File: src/rtl/usb_timebase.sv
// usb_timebase: USB full-speed bit/us/frame strobes with SOF resync and optional frame trim (USB_TIMEBASE_TRIM_EN)
module usb_timebase #(
  parameter int FRAME_LEN = 48000,
  parameter int BIT_DIV   = 4,
  parameter int US_DIV    = 48
) (
  input  logic        clk_48,
  input  logic        rst_n,
  input  logic        en,
  input  logic        resync,
  input  logic        trim_valid,
  input  logic [3:0]  trim_delta,
  output logic        trim_ready,
  output logic        bit_stb,
  output logic        us_stb,
  output logic        sof_stb,
  output logic [10:0] frame_num
);
`ifdef USB_TIMEBASE_TRIM_EN
  localparam logic TRIM_EN = 1'b1;
`else
  localparam logic TRIM_EN = 1'b0;
`endif
  localparam int BW = BIT_DIV > 1 ? $clog2(BIT_DIV) : 1;
  localparam int UW = US_DIV > 1 ? $clog2(US_DIV) : 1;
  logic [BW-1:0] bit_cnt;
  logic [UW-1:0] us_cnt;
  logic [15:0]   frm_cnt;
  logic [15:0]   frm_term;
  logic [3:0]    trim_val;
  logic          trim_pend;
  logic          trim_acc;
  logic          bit_tc;
  logic          us_tc;
  logic          frm_tc;
  logic          sof_evt;
  // terminal counts; a pending trim stretches or shrinks the current frame by its sign-extended delta
  always_comb begin
    frm_term = 16'(FRAME_LEN - 1) + (trim_pend ? {{12{trim_val[3]}}, trim_val} : 16'd0);
    bit_tc   = bit_cnt == BW'(BIT_DIV - 1);
    us_tc    = us_cnt == UW'(US_DIV - 1);
    frm_tc   = frm_cnt >= frm_term;
    sof_evt  = resync | (en & frm_tc);
    trim_acc = TRIM_EN & trim_valid & trim_ready;
  end
  // counters, registered strobes, frame number and the single-entry trim holding register
  always_ff @(posedge clk_48) begin
    if (!rst_n) begin
      bit_cnt    <= '0;
      us_cnt     <= '0;
      frm_cnt    <= '0;
      bit_stb    <= 1'b0;
      us_stb     <= 1'b0;
      sof_stb    <= 1'b0;
      frame_num  <= '0;
      trim_pend  <= 1'b0;
      trim_val   <= '0;
      trim_ready <= TRIM_EN;
    end else begin
      bit_cnt    <= resync ? '0 : en ? (bit_tc ? '0 : bit_cnt + 1'b1) : bit_cnt;
      us_cnt     <= resync ? '0 : en ? (us_tc ? '0 : us_cnt + 1'b1) : us_cnt;
      frm_cnt    <= resync ? '0 : en ? (frm_tc ? '0 : frm_cnt + 16'd1) : frm_cnt;
      bit_stb    <= en & ~resync & bit_tc;
      us_stb     <= en & ~resync & us_tc;
      sof_stb    <= sof_evt;
      frame_num  <= sof_evt ? frame_num + 11'd1 : frame_num;
      trim_pend  <= resync ? 1'b0 : trim_acc ? 1'b1 : sof_evt ? 1'b0 : trim_pend;
      trim_val   <= (trim_acc & ~resync) ? trim_delta : trim_val;
      trim_ready <= TRIM_EN & (resync | (~trim_acc & (sof_evt | ~trim_pend)));
    end
  end
endmodule

File: config.mk
export PLATFORM = ihp-sg13g2
export DESIGN_NAME = usb_timebase
export DESIGN_NICKNAME = d
export VERILOG_FILES = /design/src/rtl/usb_timebase.sv
export SDC_FILE = /design/constraint.sdc
export NUM_CORES = 1
export LEC_CHECK = 0
export BUFFER_PORTS_ARGS = -buffer_cell sg13g2_buf_2
export CORE_ASPECT_RATIO = 1.25
export CORE_MARGIN = 20
export CORE_UTILIZATION = 57
export CTS_CLUSTER_DIAMETER = 150
export DETAILED_ROUTE_END_ITERATION = 12
export PLACE_DENSITY = 0.87
export SLEW_MARGIN = 40
export SYNTH_ARGS = -nofsm -noshare
export SYNTH_HDL_FRONTEND = slang
export SYNTH_SLANG_ARGS = --single-unit
File: constraint.sdc
create_clock -name clk_48 -period 1.3 [get_ports clk_48]
set_input_delay 0.13 -clock clk_48 [delete_from_list [all_inputs] [get_ports clk_48]]
set_output_delay 0.13 -clock clk_48 [all_outputs]
set_load 0.05 [all_outputs]
Word level (Yosys, flattened, before mapping)
Cells that the tools add are included.
- output and inout bits: 15
- bits in registers: 38
- word-level logic and storage cells: 25
- input port bits: 9
- reduce and logical (&&, ||, !) cells: 1
- magnitude comparators: 1
- bitwise gates (word level): 7
- add/sub/neg operators: 4
- multiplexer cells: 3
- eq/ne operators: 2
- operators with widths (kind ; count):
    16-bit by 1-bit adder with 16-bit output (second input constant) ; 1
    16-bit greater-or-equal comparator (second input constant) ; 1
    16-bit 2-to-1 mux ; 1
    11-bit by 1-bit adder with 11-bit output (second input constant) ; 1
    6-bit by 1-bit adder with 6-bit output (second input constant) ; 1
    6-bit equality test (second input constant) ; 1
    6-bit 2-to-1 mux ; 1
    1-bit AND ; 4
    2-bit by 1-bit adder with 2-bit output (second input constant) ; 1
    2-bit equality test (second input constant) ; 1
    2-bit 2-to-1 mux ; 1
    1-bit NOT ; 2
    2-bit OR reduction ; 1
    1-bit bitwise OR ; 1

Depth between registers and ports, before layout
Gate-level depths: netlist of the first run.
- word-level depth: 3
- mapped depth: 6
- depth with buffers taken out: 5

Worst setup path after synthesis of the first run
No wires, ideal clock.
- path type: reg2reg
- start: reg frame_num[1]
- end: reg frame_num[9]
- arrival time: 1.048 ns
- required time: 1.174 ns
- path slack: 0.126 ns
- clock period less this slack: 1.174 ns
- setup time: 0.126 ns
- cell stages (with the launch flop): 6
- cells stage by stage: dfrbpq_1 -> and4_1 -> and2_1 -> nand4_1 -> or3_1 -> a21oi_1
- word-level cells in the longest chain between the ends: 1
- ends and longest elaborated chain (item ; RTL line ; text):
    start: declaration ; 17 ; output logic [10:0] frame_num
    start signal: assignment ; 66 ; frame_num <= sof_evt ? frame_num + 11'd1 : frame_num;
    11-bit by 1-bit adder with 11-bit output ; 66 ;
Every way passes these cells.
A chain may end at the register's enable or synchronous reset.

Final worst setup path of the first run
- start: reg frm_cnt[11]
- end: reg frame_num[8]
- word-level cells in the longest chain between the ends: 3
- ends and longest elaborated chain (item ; RTL line ; text):
    start: declaration ; 28 ; logic [15:0] frm_cnt;
    start signal: assignment ; 62 ; frm_cnt <= resync ? '0 : en ? (frm_tc ? '0 : frm_cnt + 16'd1) : frm_cnt;
    16-bit greater-or-equal comparator ; 42 ; frm_tc = frm_cnt >= frm_term;
    1-bit AND ; 43 ; sof_evt = resync | (en & frm_tc);
    1-bit bitwise OR ; 43 ;
Every way passes these cells.

==> run metrics, run 1 <==
setup TNS 0 ns; maximum root-to-sink buffer count 2; area grow syn2layout 17.44%; H-tree Lvls 3; Pint 1.874 mW; share of layout cells above drive strength 1 0.1190; status completed; Final Net Count 278; core area 5708 µm²; Top FF cell, synth dfrbpq_1; Ys Warns 1; CTS tree done; Slew @ Worst Pin 0.2098 ns; main combinational cell family by area after synthesis simple AND/OR/NAND/NOR gates; Comb power frac 0.038; Crit path arrival time 1.31 ns; die area 13790 µm²; initial antenna violation count 0; area of the mapped netlist 3402 µm²; GP Congestion 0.5277; vias in the first global route 1447; Starting Density 0.5960; Synth Instances 195; max-fanout violation count 0; Worst R2R Path Depth 6; drt via density 5.584; TritonCTS Buffers 9; Net Sw Frac 0.1470; post-route ant nets 0; unrepaired setup endpoints after global routing yes; first-pass GRT wire length 8611 µm; crit path capture type flop; CTS Hold Bufs 0; Fin Hold WS 0.1498 ns; Max rail drop VDD 3.324 mV; worst skew pair latency 0.22 ns; post-synthesis mux area share 0.005333; TritonRoute pass-1 iters 4; Final Max Slew Viols 0; fmax 822.0 MHz; diode count 0; Starting DRT DRC Count 84; Sink Count 38; clock-pin slew on the worst setup and hold paths 0.04 ns; die width 109.1 µm; Well Taps 0; vias 1502; Final setup viols 0; Period Utilization, post-route 0.9358; crit start category flop; synth unique cells 30; GR Util All Layers 0.05678; port bufs 17; Worst Skew 0.002183 ns; Total Wirelength 5204 µm; Leakage 127.1 nW; part of the power in registers 0.729; P_sw 0.3229 mW; Hold Path Class input port to flop; Final min period 1.216 ns; Residual DRC 0; DP HPWL 3981 µm; Avg Cell Area, Syn 17.45 µm²; Crit Path Category flop to flop; Max Cap Violations 0; clock root cell buf_4; Die Y 126.4 µm; # IOs 24; total power 2.197 mW; maximum fanout along the worst path 6; endpoints failing hold 0; row cnt 22; CP Data Required Time 1.39 ns; P per Cell Area 549.9 nW/µm²; worst hold stages 3; slew margin rel. 0.9163; xor/xnor cell area share of the yosys netlist 0.07680; clock power share 0.234; post-synthesis compound-gate area fraction 0.08319; per-cell routed wire length 19.35 µm; pin count of the biggest net entering global routing 9; synthesis-stage register bit count 38; Simple-Gate Fraction of Synth Area 0.2400; Seq/Total Area, Yosys 0.5472; grt ovf 0; Finished Core Util 0.6999
## flip-flops by register name, summed over array words and instances, names as in the netlist
register / flops
frame_num: 11
bit_stb: 1
frm_cnt: 16
sof_stb: 1
bit_cnt: 2
us_stb: 1
us_cnt: 6
## placed cells by master, fill, tap and decap left out, drive strengths merged, types with 2 or more instances in the layout
| cell | n |
|---|---|
| a21oi | 15 |
| and2 | 4 |
| and4 | 2 |
| buf | 42 |
| dfrbpq | 38 |
| inv | 11 |
| nand2 | 18 |
| nand2b | 2 |
| nand3 | 10 |
| nand4 | 8 |
| nor2 | 26 |
| nor2b | 3 |
| nor3 | 5 |
| nor4 | 2 |
| o21ai | 12 |
| or3 | 9 |
| tiehi | 38 |
| xnor2 | 9 |
| xor2 | 9 |
## power by group through the flow
| stage | clock network (mW) | logic [mW] | registers (mW) |
|---|---|---|---|
| final | 0.514 | 0.0828 | 1.60 |
| after global routing | 0.571 | 0.0917 | 1.60 |
| after CTS | 0.530 | 0.0775 | 1.60 |
| after detailed placement | 0 | 0.0771 | 1.62 |
| after global placement | 0 | 0.0760 | 1.62 |
| after floorplan | 0 | 0.0531 | 1.63 |
## layer usage
layer,share of wire,GRT usage,up-vias,wire length (µm)
Metal4,0.026,0,0,133
Metal1,-,-,803,-
Metal5,0,0,-,0
Metal2,0.61,0.1675,664,3149
Metal3,0.37,0.07347,35,1920
## synth_stat cells, drive strengths merged, types with 4 or more instances
| library cell | instances | share of area |
|---|---|---|
| o21ai | 12 | 0.032 |
| buf | 7 | 0.029 |
| nor3 | 5 | 0.013 |
| nand4 | 8 | 0.026 |
| nor2 | 26 | 0.057 |
| nand3 | 10 | 0.027 |
| or3 | 9 | 0.034 |
| xor2 | 9 | 0.038 |
| inv | 9 | 0.014 |
| xnor2 | 9 | 0.038 |
| dfrbpq | 38 | 0.55 |
| and2 | 4 | 0.011 |
| a21oi | 15 | 0.040 |
| nand2 | 18 | 0.038 |
## worst paths after layout
| kind | slack, ns | end | start |
|---|---|---|---|
| setup / recovery | 0.08 | frame_num[8] | frm_cnt[11] |
| hold / removal | 0.15 | frame_num[7] | rst_n |
| setup reg to reg | 0.08 | frame_num[8] | frm_cnt[11] |
| hold reg to reg | 0.30 | frm_cnt[15] | frm_cnt[15] |
## cells by family (layout without fill, tap and decap cells)
logic type | count (synthesis) | after routing
and+or+nand+nor | 90 | 90
other | 2 | 39
AOI/OAI and AO/OA | 30 | 30
buffers and inverters | 16 | 53
muxes | 1 | 1
xor gates and xnor gates | 18 | 18
DFF | 38 | 38
## layout make-up
cell class / instances / area [µm²]
timing repair buffer: 33 / 275.8
clock buffer: 9 / 130.6
fill: 257 / 1713
multi-input combinational: 139 / 1384
inverter: 9 / 48.99
clock inverter: 2 / 10.89
sequential: 38 / 1862
tie: 39 / 283.0
## critical path, stage by stage, from the launching register on
cell	delay, ns
dfrbpq_1	0.22
nand3_1	0.11
a221oi_1	0.23
a21oi_2	0.14
buf_2	0.13
or3_1	0.15
a21oi_1	0.10
## through the flow
stage,setup slack (ns),instances,cell area [µm²]
final,0.08352,269,3995
after global routing,-0.02315,269,3995
after CTS,0.006326,267,3970
after detailed placement,0.02229,256,3828
after global placement,0.05974,256,3828
after floorplan,0.1256,232,3671
## what timing repair did
item | CTS | global route
setup endpoints to repair | 0 | 11
setup buffers | 0 | 2
gates resized for setup | 0 | 4
Note: power is estimated with default switching activity, not from simulation.
==> run 2: changes to the inputs <==
--- a/config.mk
+++ b/config.mk
@@ -7,5 +7,5 @@
 export LEC_CHECK = 0
 export BUFFER_PORTS_ARGS = -buffer_cell sg13g2_buf_2
-export CORE_ASPECT_RATIO = 1.25
+export CORE_ASPECT_RATIO = 1.5
 export CORE_MARGIN = 20
 export CORE_UTILIZATION = 57
==> constraint.sdc (replaced) <==
create_clock -name clk_48 -period 1.3 [get_ports clk_48]
set_input_delay 0.13 -clock clk_48 [delete_from_list [all_inputs] [get_ports clk_48]]
set_output_delay 0.13 -clock clk_48 [all_outputs]
set_load 0.1 [all_outputs]
==> run metrics, run 2 (synthesis gave the netlist of run 1 again) <==
Metal3 usage in global routing 0.06156 (was 0.07347); GP Congestion 0.4723 (was 0.5277); initial antenna violation count 0 (unchanged); drt via density 5.398 (was 5.584); slew margin rel. 0.9137 (was 0.9163); Critical-path top delay cell nor4_2 (was a221oi_1); die area 13880 µm² (was 13790 µm²); die width 103.1 µm (was 109.1 µm); Starting Density 0.5964 (was 0.5960); grt Metal4 use 0 (unchanged); critical path cell sequence nand4_1 -> buf_2 -> buf_2 -> nor4_2 -> buf_2 -> nand2_1 -> xor2_1 -> nor2_1 (was nand3_1 -> a221oi_1 -> a21oi_2 -> buf_2 -> or3_1 -> a21oi_1); area grow syn2layout 18.93% (was 17.44%); maximum fanout along the worst path 4 (was 6); Max Cap Violations 0 (unchanged); TritonRoute pass-1 iters 4 (unchanged); first-pass GRT wire length 8172 µm (was 8611 µm); critical path's most frequent cell buf_2; per-cell routed wire length 18.66 µm (was 19.35 µm); end of the worst register-to-register path frm_cnt[11] (was frame_num[8]); diode count 0 (unchanged); max-fanout violation count 0 (unchanged); Worst Skew 0.008490 ns (was 0.002183 ns); pin count of the biggest net entering global routing 9 (unchanged); CTS tree done (unchanged); CP delay by family, top simple AND/OR/NAND/NOR gates (was compound AO/OA/AOI/OAI gates); CTS Hold Bufs 0 (unchanged); Final setup viols 0 (unchanged); min-delay src en (was rst_n); vias in the first global route 1390 (was 1447); core area 5704 µm² (was 5708 µm²); Setup WS pre-CTS -0.007690 ns (was 0.02229 ns); placed cells 256 (unchanged); Slew @ Worst Pin 0.2164 ns (was 0.2098 ns); critical path capture point frm_cnt[11] (was frame_num[8]); CP Data Required Time 1.39 ns (about the same); clock power share 0.248 (was 0.234); GR Util All Layers 0.05423 (was 0.05678); Die Y 134.6 µm (was 126.4 µm); Max rail drop VDD 3.478 mV (was 3.324 mV); grt ovf 0 (unchanged); Biggest register frm_cnt (unchanged); Final Net Count 279 (was 278); Pint 1.910 mW (was 1.874 mW); Net Sw Frac 0.1546 (was 0.1470); Finished Core Util 0.7093 (was 0.6999); fmax 804.9 MHz (was 822.0 MHz); post-route insts no fill 274 (was 269); # IOs 24 (unchanged); worst skew pair latency 0.22 ns (about the same); TritonCTS Buffers 9 (unchanged); clock root cell buf_4 (unchanged); post-route ant nets 0 (unchanged); registers with the most flip-flops frm_cnt (16), frame_num (11), us_cnt (6) (unchanged); Crit path arrival time 1.34 ns (was 1.31 ns); post-route cell area 4046 µm² (was 3995 µm²); gr busiest metal Metal2 (unchanged); H-tree Lvls 3 (unchanged); commonest cells after routing, fill and taps aside tiehi, dfrbpq_1, nor2_1 (was dfrbpq_1, tiehi, nor2_1); maximum root-to-sink buffer count 2 (unchanged); Comb power frac 0.042 (was 0.038); Fill cells 285 (was 257); port bufs 17 (unchanged); Residual DRC 0 (unchanged); Worst Setup Slack, final 0.05764 ns (was 0.08352 ns); commonest non-fill, non-tap cell in the layout tiehi; Hold Path Class input port to flop (unchanged); Sink Count 38 (unchanged); Worst R2R Path Depth 8 (was 6); endpoints failing hold 0 (unchanged); max FFs per register 16 (unchanged); WP buf/inv 3 (was 1); Final min period 1.242 ns (was 1.216 ns); status completed (unchanged); Leakage 118.3 nW (was 127.1 nW); Final Max Slew Viols 0 (unchanged); clock-pin slew on the worst setup and hold paths 0.04 ns (about the same); crit path capture type flop (unchanged); Critical R2R Launch frm_cnt[5] (was frm_cnt[11]); worst hold stages 3 (unchanged); Fin Hold WS 0.1133 ns (was 0.1498 ns); Starting DRT DRC Count 133 (was 84); Well Taps 0 (unchanged); share of layout cells above drive strength 1 0.1460 (was 0.1190); P_sw 0.3493 mW (was 0.3229 mW); Total Wirelength 5114 µm (was 5204 µm); crit-path max cell delay 0.22 ns (was 0.23 ns); Setup crit start frm_cnt[5] (was frm_cnt[11]); DP HPWL 3824 µm (was 3981 µm); part of the power in registers 0.710 (was 0.729); Crit Path Category flop to flop (unchanged); critical path depth in cells 8 (was 6); crit start category flop (unchanged); P per Cell Area 558.4 nW/µm² (was 549.9 nW/µm²); row cnt 24 (was 22); R2R Setup Slk 0.06 ns (was 0.08 ns); Period Utilization, post-route 0.9557 (was 0.9358); vias 1479 (was 1502); Metal2 GRT Util 0.1723 (was 0.1675); DP Area 3837 µm² (was 3828 µm²)
## run 2: cell count changes in the layout (fill, tap and decap cells not counted)
cell	delta
buf_2	+4
dfrbpq_1	-4
dfrbpq_2	+4
buf_1	+1
## run 2: timing repair
| item | 4_1_cts | 5_1_grt |
|---|---|---|
| endpoints found under the hold margin | 0 | 0 |
| gates resized for setup | 1 | 5 |
| pin swaps | 0 | 4 |
| setup buffers | 0 | 3 |
| endpoints found under the setup margin | 9 | 15 |
## run 2: how the worst min path moves through the flow
stage                    to  slack, ns
2_1_floorplan  frame_num[0]       0.24
3_3_place_gp        bit_stb       0.28
3_5_place_dp        bit_stb       0.29
4_1_cts          frm_cnt[0]       0.10
5_1_grt          frm_cnt[0]       0.11
6_report         frm_cnt[0]       0.11
## run 2: layer usage
layer   wire [µm]  vias up
Metal2       3178      640
Metal3       1752       34
Metal1          -      805
Metal5          0        -
Metal4        184        0
## run 2: cell type report
cell class | instances | area [µm²] | share of cell area
sequential | 38 | 1869 | 0.4619
multi-input combinational | 139 | 1384 | 0.3422
timing repair buffer | 34 | 290.3 | 0.07175
tie | 39 | 283.0 | 0.06996
clock buffer | 13 | 159.7 | 0.03946
inverter | 9 | 48.99 | 0.01211
clock inverter | 2 | 10.89 | 0.002691
## run 2: through the flow
step,TNS (ns),power (mW)
after floorplan,0,1.699
after global placement,0,1.712
after detailed placement,-0.01524,1.714
after CTS,0,2.266
after global routing,-0.1299,2.324
final,0,2.259
## run 2: power by group through the flow
stage / combinational [mW] / sequential [mW] / clock [mW]
2_1_floorplan: 0.0559 / 1.64 / 0
3_3_place_gp: 0.0894 / 1.62 / 0
3_5_place_dp: 0.0908 / 1.62 / 0
4_1_cts: 0.0915 / 1.60 / 0.572
5_1_grt: 0.104 / 1.60 / 0.618
6_report: 0.0956 / 1.60 / 0.560
## run 2: worst reg2reg max path: stages, from the launching register on
cell	delay (ns)
dfrbpq_1	0.21
nand4_1	0.14
buf_2	0.11
buf_2	0.08
nor4_2	0.22
buf_2	0.14
nand2_1	0.06
xor2_1	0.10
nor2_1	0.05
